[src/rtl/renkon_pkg.sv]
// Shared defaults, derived pad limit and FSM state type for the renkon datapath.
package renkon_pkg;

    localparam int unsigned DWIDTH_DEF = 16;
    localparam int unsigned LWIDTH_DEF = 10;
    localparam int unsigned MAXFIL_DEF = 5;
    localparam int unsigned MAXPAD     = (MAXFIL_DEF - 1) / 2;

    typedef enum logic [1:0] {
        S_WAIT  = 2'd0,
        S_SCAN  = 2'd1,
        S_DRAIN = 2'd2
    } state_t;

    // Largest symmetric pad usable with a filter of edge fil.
    function automatic int unsigned pad_of(input int unsigned fil);
        return (fil - 1) / 2;
    endfunction

endpackage

[src/rtl/mem_sp.sv]
// Single-port line memory, registered read, write-first on a same-address write.
module mem_sp #(
    parameter int unsigned DWIDTH = 16,
    parameter int unsigned DEPTH  = 36,
    parameter int unsigned AW     = 6
) (
    input  logic                     clk,
    input  logic                     we,
    input  logic [AW-1:0]            addr,
    input  logic signed [DWIDTH-1:0] wdata,
    output logic signed [DWIDTH-1:0] rdata
);

    logic signed [DWIDTH-1:0] mem [DEPTH];

    always_ff @(posedge clk) begin
        if (we) begin
            mem[addr] <= wdata;
            rdata     <= wdata;
        end else begin
            rdata <= mem[addr];
        end
    end

endmodule

[src/rtl/renkon_linebuf_stride.sv]
// Padded sliding-window line buffer emitting MAXFIL x MAXFIL windows only at
// stride-aligned positions; two-stage pipeline from scan position to window.
module renkon_linebuf_stride
    import renkon_pkg::*;
#(
    parameter int unsigned DWIDTH = DWIDTH_DEF,
    parameter int unsigned LWIDTH = LWIDTH_DEF,
    parameter int unsigned MAXFIL = MAXFIL_DEF,
    parameter int unsigned MAXIMG = 32,
    parameter int unsigned MAXSTR = 2
) (
    input  logic                     clk,
    input  logic                     xrst,
    input  logic                     buf_req,
    input  logic [LWIDTH-1:0]        img_size,
    input  logic [LWIDTH-1:0]        fil_size,
    input  logic [LWIDTH-1:0]        pad_size,
    input  logic [LWIDTH-1:0]        stride,
    input  logic signed [DWIDTH-1:0] buf_input,
    output logic                     buf_ack,
    output logic                     buf_ready,
    output logic                     buf_valid,
    output logic                     buf_last,
    output logic signed [DWIDTH-1:0] buf_output [MAXFIL*MAXFIL]
);

    localparam int unsigned FPAD  = pad_of(MAXFIL);
    localparam int unsigned DEPTH = MAXIMG + 2 * FPAD;
    localparam int unsigned CW    = $clog2(DEPTH + 1);
    localparam int unsigned AW    = $clog2(DEPTH);
    localparam int unsigned XW    = LWIDTH + 1;
    localparam int unsigned LSW   = $clog2(MAXFIL);
    localparam int unsigned SW    = $clog2(MAXSTR + 1);
    localparam int unsigned WN    = MAXFIL * MAXFIL;

    state_t state;
    state_t state_n;

    logic [CW-1:0]  row;
    logic [CW-1:0]  col;
    logic [LSW-1:0] lsel;
    logic [SW-1:0]  rph;
    logic [SW-1:0]  cph;
    logic           drain_cnt;

    logic [XW-1:0]  n_x;
    logic [XW-1:0]  f_x;
    logic [XW-1:0]  p_x;
    logic [XW-1:0]  s_x;
    logic [XW-1:0]  pdim;
    logic [XW-1:0]  row_x;
    logic [XW-1:0]  col_x;
    int             fil_i;

    logic           start_c;
    logic           scan_c;
    logic           row_last_c;
    logic           col_last_c;
    logic           in_img_c;
    logic           emit_c;
    logic           last_c;
    logic [SW-1:0]  rph_adv_c;
    logic [SW-1:0]  cph_adv_c;
    logic [LSW-1:0] lsel_adv_c;
    logic signed [DWIDTH-1:0] wdata_c;

    logic           scan1;
    logic           emit1;
    logic           last1;
    logic [LSW-1:0] lsel1;

    logic signed [DWIDTH-1:0] q      [MAXFIL];
    logic signed [DWIDTH-1:0] colv_c [MAXFIL];
    logic signed [DWIDTH-1:0] win_n  [WN];

    // Config zero-extended so every comparison happens at LWIDTH+1 bits.
    always_comb begin
        n_x   = XW'(img_size);
        f_x   = XW'(fil_size);
        p_x   = XW'(pad_size);
        s_x   = (stride == '0) ? XW'(1) : XW'(stride);
        pdim  = n_x + (p_x << 1);
        row_x = XW'(row);
        col_x = XW'(col);
        fil_i = int'(f_x);
    end

    // Position decode: image/pad, end of line/frame, window emission.
    always_comb begin
        row_last_c = (row_x == pdim - XW'(1));
        col_last_c = (col_x == pdim - XW'(1));
        in_img_c   = (row_x >= p_x) && (row_x < p_x + n_x) &&
                     (col_x >= p_x) && (col_x < p_x + n_x);
        emit_c     = scan_c && (row_x >= f_x - XW'(1)) && (col_x >= f_x - XW'(1)) &&
                     (rph == '0) && (cph == '0);
        // Last window: no further stride-aligned row or column fits in the frame.
        last_c     = emit_c && (row_x + s_x >= pdim) && (col_x + s_x >= pdim);
        buf_ready  = scan_c && in_img_c;
        wdata_c    = buf_ready ? buf_input : '0;
    end

    // Stride phase counters start wrapping once the first full window fits.
    always_comb begin
        if (row_x + XW'(1) < f_x) begin
            rph_adv_c = '0;
        end else if (XW'(rph) == s_x - XW'(1)) begin
            rph_adv_c = '0;
        end else begin
            rph_adv_c = rph + SW'(1);
        end
        if (col_x + XW'(1) < f_x) begin
            cph_adv_c = '0;
        end else if (XW'(cph) == s_x - XW'(1)) begin
            cph_adv_c = '0;
        end else begin
            cph_adv_c = cph + SW'(1);
        end
        lsel_adv_c = (lsel == LSW'(MAXFIL - 1)) ? '0 : lsel + LSW'(1);
    end

    always_ff @(posedge clk or negedge xrst) begin
        if (!xrst) begin
            state <= S_WAIT;
        end else begin
            state <= state_n;
        end
    end

    always_comb begin
        state_n = state;
        start_c = 1'b0;
        scan_c  = 1'b0;
        case (state)
            S_WAIT: begin
                if (buf_req) begin
                    state_n = S_SCAN;
                    start_c = 1'b1;
                end
            end
            S_SCAN: begin
                scan_c = 1'b1;
                if (row_last_c && col_last_c) begin
                    state_n = S_DRAIN;
                end
            end
            S_DRAIN: begin
                if (drain_cnt) begin
                    state_n = S_WAIT;
                end
            end
            default: state_n = S_WAIT;
        endcase
    end

    // Raster position, line rotation and stride phase.
    always_ff @(posedge clk or negedge xrst) begin
        if (!xrst) begin
            row       <= '0;
            col       <= '0;
            lsel      <= '0;
            rph       <= '0;
            cph       <= '0;
            drain_cnt <= 1'b0;
        end else begin
            drain_cnt <= (state == S_DRAIN) ? ~drain_cnt : 1'b0;
            if (start_c) begin
                row  <= '0;
                col  <= '0;
                lsel <= '0;
                rph  <= '0;
                cph  <= '0;
            end else if (scan_c) begin
                if (col_last_c) begin
                    col <= '0;
                    cph <= '0;
                    if (!row_last_c) begin
                        row  <= row + CW'(1);
                        rph  <= rph_adv_c;
                        lsel <= lsel_adv_c;
                    end
                end else begin
                    col <= col + CW'(1);
                    cph <= cph_adv_c;
                end
            end
        end
    end

    for (genvar k = 0; k < MAXFIL; k++) begin : g_line
        mem_sp #(
            .DWIDTH(DWIDTH),
            .DEPTH (DEPTH),
            .AW    (AW)
        ) u_line (
            .clk  (clk),
            .we   (scan_c && (lsel == LSW'(k))),
            .addr (AW'(col)),
            .wdata(wdata_c),
            .rdata(q[k])
        );
    end

    always_ff @(posedge clk or negedge xrst) begin
        if (!xrst) begin
            scan1 <= 1'b0;
            emit1 <= 1'b0;
            last1 <= 1'b0;
            lsel1 <= '0;
        end else begin
            scan1 <= scan_c;
            emit1 <= emit_c;
            last1 <= last_c;
            lsel1 <= lsel;
        end
    end

    // Window row i (top = 0) is padded row r-F+1+i, held F-1-i lines behind lsel.
    always_comb begin
        int idx;
        idx = 0;
        for (int i = 0; i < int'(MAXFIL); i++) begin
            colv_c[i] = '0;
            if (i < fil_i) begin
                idx = int'(lsel1) + int'(MAXFIL) - (fil_i - 1 - i);
                if (idx >= int'(MAXFIL)) begin
                    idx = idx - int'(MAXFIL);
                end
                colv_c[i] = q[LSW'(idx)];
            end
        end
    end

    // Left shift within the F x F region; new column enters at column F-1.
    always_comb begin
        for (int k = 0; k < int'(WN); k++) begin
            win_n[k] = '0;
        end
        for (int i = 0; i < int'(MAXFIL); i++) begin
            for (int j = 0; j < int'(MAXFIL) - 1; j++) begin
                if (j + 1 < fil_i) begin
                    win_n[int'(MAXFIL) * i + j] = buf_output[int'(MAXFIL) * i + j + 1];
                end
            end
            for (int j = 0; j < int'(MAXFIL); j++) begin
                if (j + 1 == fil_i) begin
                    win_n[int'(MAXFIL) * i + j] = colv_c[i];
                end
            end
        end
    end

    always_ff @(posedge clk or negedge xrst) begin
        if (!xrst) begin
            buf_ack   <= 1'b1;
            buf_valid <= 1'b0;
            buf_last  <= 1'b0;
            for (int k = 0; k < int'(WN); k++) begin
                buf_output[k] <= '0;
            end
        end else begin
            buf_ack   <= (state_n == S_WAIT);
            buf_valid <= emit1;
            buf_last  <= last1;
            if (scan1) begin
                for (int k = 0; k < int'(WN); k++) begin
                    buf_output[k] <= win_n[k];
                end
            end
        end
    end

endmodule

[config.mk]
export PLATFORM = ihp-sg13g2
export DESIGN_NAME = renkon_linebuf_stride
export DESIGN_NICKNAME = d
export VERILOG_FILES = /design/src/rtl/renkon_pkg.sv /design/src/rtl/mem_sp.sv /design/src/rtl/renkon_linebuf_stride.sv
export SDC_FILE = /design/constraint.sdc
export NUM_CORES = 2
export LEC_CHECK = 0
export BUFFER_PORTS_ARGS = -buffer_cell sg13g2_buf_2
export CAP_MARGIN = 20
export CORE_MARGIN = 18
export CORE_UTILIZATION = 30
export CTS_CLUSTER_SIZE = 6
export DETAILED_ROUTE_END_ITERATION = 8
export PLACE_DENSITY = 0.41
export SYNTH_ARGS = -nofsm -noshare
export SYNTH_HDL_FRONTEND = slang
export SYNTH_SLANG_ARGS = --single-unit
[constraint.sdc]
create_clock -name clk -period 3.15 [get_ports clk]
set_clock_uncertainty 0.1 [all_clocks]
set_input_delay 0.4725 -clock clk [delete_from_list [all_inputs] [get_ports clk]]
set_output_delay 0.4725 -clock clk [all_outputs]
set_load 0.02 [all_outputs]
-- Yosys cells after proc, flatten, opt, wreduce, memory -nomap -nowiden
Memory sizes are Yosys's and may differ from the RTL's.
Index checks and enable logic that the tools add are counted.
- memories kept: 5
- output and inout port bits: 404
- word-level logic and storage cells: 274
- flip-flop bits (word level): 511
- bits in writable memories: 2880
- input port bits: 59
- memories (memory ; depth ; bits a word ; rd ports ; clocked after Yosys merged registers in ; wr ports ; RTL line ; source):
    g_line[0].u_line.mem ; 36 ; 16 ; 1 ; 0 ; 1 ; mem_sp.sv:14 ; logic signed [DWIDTH-1:0] mem [DEPTH];
    g_line[1].u_line.mem ; 36 ; 16 ; 1 ; 0 ; 1 ; mem_sp.sv:14 ;
    g_line[2].u_line.mem ; 36 ; 16 ; 1 ; 0 ; 1 ; mem_sp.sv:14 ;
    g_line[3].u_line.mem ; 36 ; 16 ; 1 ; 0 ; 1 ; mem_sp.sv:14 ;
    g_line[4].u_line.mem ; 36 ; 16 ; 1 ; 0 ; 1 ; mem_sp.sv:14 ;
- order comparisons: 25
- equality and inequality tests: 16
- reduce and logical (&&, ||, !) cells: 25
- multiplexer cells: 123
- add/sub/neg operators: 30
- bitwise logic cells: 6
- operators with widths (kind ; count):
    $mux 16 ; 66
    $bmux 16 s3 ; 5
    $ge 13x4->1 const B ; 4
    $sub 5x12->13 ; 4
    $mux 3 ; 15
    $mux 6 ; 7
    $sub 10x1->11 const B ; 3
    $mux 2 ; 14
    $sub 11x3->12 const B ; 2
    $add 6x10->11 ; 2
    $eq 2x11->1 ; 2
    $eq 6x11->1 ; 2
    $ge 11x11->1 ; 2
    $ge 6x11->1 ; 2
    $lt 6x11->1 ; 2
    $eq 3x10->1 const A ; 2
    $eq 4x10->1 const A ; 2
    $ge 3x4->1 const B ; 5
    $ge 6x10->1 ; 2
    $lt 1x10->1 const A ; 2
    $lt 2x10->1 const A ; 2
    $lt 7x10->1 ; 2
    $logic_and 1x1->1 ; 16
    $not 3->3 ; 5
    other kinds (30) ; 55

-- Depth between registers and ports, before layout
- word-level depth: 12
- mapped depth: 20
- depth with buffers taken out: 11

-- Modules after synthesis
From an unflattened synthesis, not the netlist that was laid out.
- cells, all modules: 14231
- area total of the unflattened synthesis: 306294.6 µm²
- modules (own cells, without submodules) (module ; times used ; cells each ; seq. area each (µm²) ; area each (µm²)):
    mem_sp (g_line[1].u_line ...) ; 4 ; 2161 ; 29001.4 ; 51213.4
    mem_sp (g_line[0].u_line) ; 1 ; 2203 ; 29001.4 ; 51071.4
    renkon_linebuf_stride ; 1 ; 3384 ; 21114.2 ; 50369.6

-- Worst setup path before layout
OpenSTA, ideal clock, no wires.
- path type: input-to-output
- start: in img_size[1]
- end: out buf_ready
- path buffers: 7
- required time: 2.577 ns
- stages on the path: 18
- slack: 0.230 ns
- arrival: 2.347 ns
- cells stage by stage: buf_4 a22oi_1 nor3_2 nor3_1 o21ai_1 xnor2_1 and2_1 buf_1 nand3b_1 a221oi_1 or3_1 a221oi_1 buf_4 buf_8 buf_8 buf_8 buf_4 nor2b_1
- word-level cells in the longest chain between the ends: 6
- elaborated cells between the ends (all ways): 7
- classes of those cells: 1 x add/sub; 2 x order compare; 4 x reduce/logical
- ends and longest elaborated chain (item ; RTL line ; source):
    from (decl) ; renkon_linebuf_stride.sv:15 ; input logic [LWIDTH-1:0] img_size,
    $add 10x10->11 (*) ; renkon_linebuf_stride.sv:92, renkon_linebuf_stride.sv:93 ;
    $lt 6x11->1 ; renkon_linebuf_stride.sv:92 ; in_img_c = (row_x >= p_x) && (row_x < p_x + n_x) &&
    $logic_and 1x1->1 (2 in series) ; renkon_linebuf_stride.sv:92 ;
    $logic_and 1x1->1 (*) ; renkon_linebuf_stride.sv:93 ; (col_x >= p_x) && (col_x < p_x + n_x);
    $logic_and 1x1->1 (*) ; renkon_linebuf_stride.sv:98 ; buf_ready = scan_c && in_img_c;
    to (decl) ; renkon_linebuf_stride.sv:21 ; output logic buf_ready,
Every way passes the cells marked *; elsewhere a longest branch is shown, timed or not.

-- Final worst setup path
- start: in stride[9]
- end: reg last1
- word-level cells in the longest chain between the ends: 6
- elaborated cells between the ends (all ways): 8
- classes of those cells: 2 x add/sub; 2 x order compare; 1 x mux; 3 x reduce/logical
- ends and longest elaborated chain (item ; RTL line ; source):
    from (decl) ; renkon_linebuf_stride.sv:18 ; input logic [LWIDTH-1:0] stride,
    $logic_not 10->1 ; renkon_linebuf_stride.sv:81 ; s_x = (stride == '0) ? XW'(1) : XW'(stride);
    $mux 10 (*) ; renkon_linebuf_stride.sv:81 ;
    $add 6x10->11 ; renkon_linebuf_stride.sv:97 ; last_c = emit_c && (row_x + s_x >= pdim) && (col_x + s_x >= pdim);
    $ge 11x11->1 ; renkon_linebuf_stride.sv:97 ;
    $logic_and 1x1->1 ; renkon_linebuf_stride.sv:97 ;
    $logic_and 1x1->1 (*) ; renkon_linebuf_stride.sv:97 ;
    via last_c ; renkon_linebuf_stride.sv:61 ; logic last_c;
    to (signal assigned) ; renkon_linebuf_stride.sv:212 ; last1 <= last_c;
    to (decl) ; renkon_linebuf_stride.sv:69 ; logic last1;
The timed path passes the listed nets; every way through them passes the cells marked *.
A chain may end at the register's enable or synchronous reset.

==> summary.md <==
| Metric | Value |
|---|---|
| Run status | finished, violations left |
| Failing checks | fanout limit, setup timing |
| Vertical extent of the die | 1.07 mm |
| Final critical path time including I/O delays and setup | 3.29 ns |
| Number of DRC markers in iteration 0 | 12600 |
| Clock Tree Root | sg13g2_buf_16 |
| Max-fanout violation count | 8 |
| Number of cell instances on the worst register-to-register path | 13 |
| Nets | 26000 |
| Die Wd | 1.07 mm |
| GR Overflow Total | 0 |
| Leakage Power | 44000 nW |
| Metal3 wirelength from detailed routing | 580 mm |
| Tapcell count | 0 |
| Maximum root-to-sink buffer count | 5 |
| Worst EP arrival | 3.68 ns |
| Final hold violation count | 0 |
| Aggregate routed wire length | 1190 mm |
| Synthesis-to-layout area growth | 26.3% |
| Worst slack at placement | -0.502 ns |
| Top cell by count, worst path | sg13g2_dlygate4sd3_1 |
| Clk sinks | 3391 |
| Buffer and inverter count on the worst path | 5 |
| Critical Path Max Stage Delay | 0.40 ns |
| Number of port buffers | 462 |
| Total global routing track utilization | 12.9% |
| Antenna violations before repair | 67 |
| Metal2 Routed Length | 549 mm |
| Initial DRT Pass Iterations | 6 |
| Crit-path max FO | 5 |
| Setup violations, final | 1 |
| Flip-flop cell with the highest count after synthesis | sg13g2_dfrbpq_1 |
| Cell area after technology mapping | 322000 sq um |
| Share of post-route cells with drive strength above 1 | 12.4% |
| Endpoint required time on the critical path | 3.54 ns |
| Per-cell routed wire length | 45.9 um |
| Highest achievable clock rate | 304 MHz |
| Final cycle utilization of the critical path | 104% |
| Mean number of vias per cell | 6.59 |
| Number of top-level pins | 463 |
| Type of the tightest min-delay check | reg2reg |
| Family of cells with the greatest summed delay on the critical path | simple AND/OR/NAND/NOR gates |
| Routability congestion estimate from global placement | 0.501 |
| Wire length on Metal4 | 60.1 mm |
| Gate count of the mapped netlist | 19900 |
| Number of rows created at floorplan | 273 |
| Initial Utilization | 30.1% |
| Sequential-to-total area share from yosys stat | 51.6% |
| DRC violations left | 0 |
| Unique masters post-synth | 38 |
| Worst-path cell chain | dlygate4sd3_1 -> buf_2 -> nor4_2 -> nand4_1 -> and4_1 -> nor3_1 -> nor4_1 -> nor4_2 -> buf_1 -> and3_1 -> nor2_1 -> nor2_1 -> a22oi_1 -> dlygate4sd3_1 -> a221oi_1 -> dlygate4sd3_1 |
| CTS tree | done |
| Finished Layout Cells | 26000 |
| Final slew viol count | 0 |
| Most common cell after layout, fill and taps aside | sg13g2_o21ai_1 |
| Overall die area | 1150000 sq um |
| Startpoint type of the worst setup path | input port |
| Overall via count from detail_route | 171000 |
| Final hold slack | 0.0940 ns |
| Number of CTS-inserted buffers | 763 |
| Max_slew headroom | 74.1% |
| Core Footprint | 1070000 sq um |
| Detail Placement HPWL | 933 mm |
| Hold Path Depth | 0 |
| Mean area per synthesized cell | 16.2 sq um |
| Number of warnings reported in the yosys synthesis log | 1 |
| Instance count on the critical path | 16 |
| Worst-skew pair later-pin latency | 0.61 ns |
| MaxCap Viol Count | 0 |
| Crit. End Element | flop |
| Antenna Nets Post-Route | 0 |
| Power density over the cells | 391 nW/um^2 |
| Critical-path cell with the highest stage delay | sg13g2_dlygate4sd3_1 |
| CTS clock-pin slew for the worst setup and hold paths | 0.02 ns |
| Unrepaired setup endpoints after global routing | true |
| Synthesis-stage register bit count | 3391 |
| Worst Max-Slew Pin Slew | 0.649 ns |
| PnR worst setup slack | -0.138 ns |
| Class of the most critical setup path | in2reg |
| Peak supply drop | 17300 uV |
| Vias in the first global route | 172000 |
| Leading cell types in the layout, fill and taps excluded | sg13g2_o21ai_1 (3430), sg13g2_dfrbpq_1 (3385), sg13g2_nand2_1 (3289) |
| Number of placed cells counting well taps | 25100 |
| Number of fill cells in the layout | 67800 |
| Wire length of the first global-routing pass | 1620 mm |
| CTS H-tree depth | 7 |
| Largest net degree at the start of global routing | 17 |
## power by group
| part | internal [mW] | total [mW] | switching [mW] |
|---|---|---|---|
| registers | 64.6 | 68.4 | 3.83 |
| logic | 12.6 | 35.7 | 23.2 |
| clock network | 37.7 | 54.7 | 17.0 |
| total | 115 | 159 | 44.0 |
## per-stage QoR
stage          util, %  TNS (ns)  total power [mW]  area, sq um
2_1_floorplan        -         0              82.4       343000
3_3_place_gp      34.5    -53.23               104       368000
3_5_place_dp      34.5    -44.44               104       368000
4_1_cts           38.0    -0.130               159       406000
5_1_grt           38.0    -0.613               165       406000
6_report          38.1    -0.138               159       407000
## cells by family after synthesis
| logic type | Yosys count | share of synthesized area (%) |
|---|---|---|
| xor+xnor | 88 | 0.397 |
| compound gates | 5405 | 16.5 |
| flops | 3391 | 51.6 |
| other cells | 1 | 0.00226 |
| simple gates | 7572 | 19.7 |
| buf+inv | 3013 | 8.74 |
| mux | 413 | 2.97 |
## per-layer routing
metal | track usage, % | share of wire [%] | vias to the layer above
Metal5 | 0.101 | 0.41 | -
Metal4 | 0.781 | 5.0 | 207
Metal3 | 22.9 | 49 | 5596
Metal2 | 28.3 | 46 | 83100
Metal1 | - | - | 82600
## worst paths after layout
check / slack (ns) / end / start
max in group asynchronous: 1.50 / buf_output[6] / xrst
min in group asynchronous: 0.70 / buf_output[291] / xrst
max reg2reg: 0.06 / last1 / col[4]
min reg2reg: 0.09 / buf_valid / emit1
max: -0.14 / last1 / stride[9]
min: 0.09 / buf_valid / emit1
## timing repair
| item | 4_1_cts | 5_1_grt |
|---|---|---|
| hold buffers | 14 | 0 |
| gates resized for setup | 37 | 81 |
| setup buffers | 13 | 18 |
| endpoints found under the hold margin | 47 | 0 |
| setup endpoints to repair | 380 | 533 |
| pin swaps | 14 | 36 |
| cloned | 0 | 0 |
## synth_stat cells, types with 5 or more instances
library cell | instances | area share (%)
sg13g2_mux2_1 | 309 | 1.7
sg13g2_nand3b_1 | 9 | 0.036
sg13g2_nor2_1 | 231 | 0.52
sg13g2_or2_1 | 23 | 0.065
sg13g2_inv_1 | 229 | 0.39
sg13g2_xor2_1 | 23 | 0.10
sg13g2_buf_2 | 352 | 0.99
sg13g2_xnor2_1 | 65 | 0.29
sg13g2_buf_8 | 303 | 2.2
sg13g2_nor3_1 | 141 | 0.40
sg13g2_a21o_1 | 33 | 0.13
sg13g2_mux4_1 | 104 | 1.2
sg13g2_and3_1 | 47 | 0.19
sg13g2_dlygate4sd2_1 | 12 | 0.054
sg13g2_and4_1 | 29 | 0.13
sg13g2_buf_4 | 134 | 0.60
sg13g2_nor2b_1 | 32 | 0.090
sg13g2_or3_1 | 12 | 0.047
sg13g2_and2_1 | 174 | 0.49
sg13g2_a221oi_1 | 235 | 1.1
sg13g2_a21oi_1 | 130 | 0.37
sg13g2_a22oi_1 | 1576 | 5.3
sg13g2_o21ai_1 | 3430 | 9.7
sg13g2_nand2_1 | 3300 | 7.4
sg13g2_nor4_1 | 17 | 0.058
sg13g2_nand2b_1 | 41 | 0.12
sg13g2_or4_1 | 12 | 0.054
sg13g2_nand3_1 | 3185 | 9.0
sg13g2_nor3_2 | 5 | 0.025
sg13g2_buf_1 | 1981 | 4.5
sg13g2_dfrbpq_1 | 3391 | 52
sg13g2_nand4_1 | 308 | 1.0
## registers in the layout (all words and copies together) (netlist names), 2 cells and up
| name | flops |
|---|---|
| cph | 2 |
| g_line.u_line.rdata | 80 |
| lsel1 | 3 |
| lsel | 3 |
| buf_output | 400 |
| rph | 2 |
| state | 2 |
| col | 6 |
| g_line.u_line.mem | 2880 |
| row | 6 |
## final cells by class
class,instances,area (sq um),share of cell area [%]
flip-flops and latches,3391,166000,40.9
diodes,21,114,0.0281
inverters,230,1260,0.310
multi-input cells,13500,128000,31.4
clock buffers,818,37100,9.12
tie cells,2960,21500,5.28
clock inverters,1,7.26,0.00179
repair buffers,5122,52700,13.0
(Power assumes the default switching activity.)
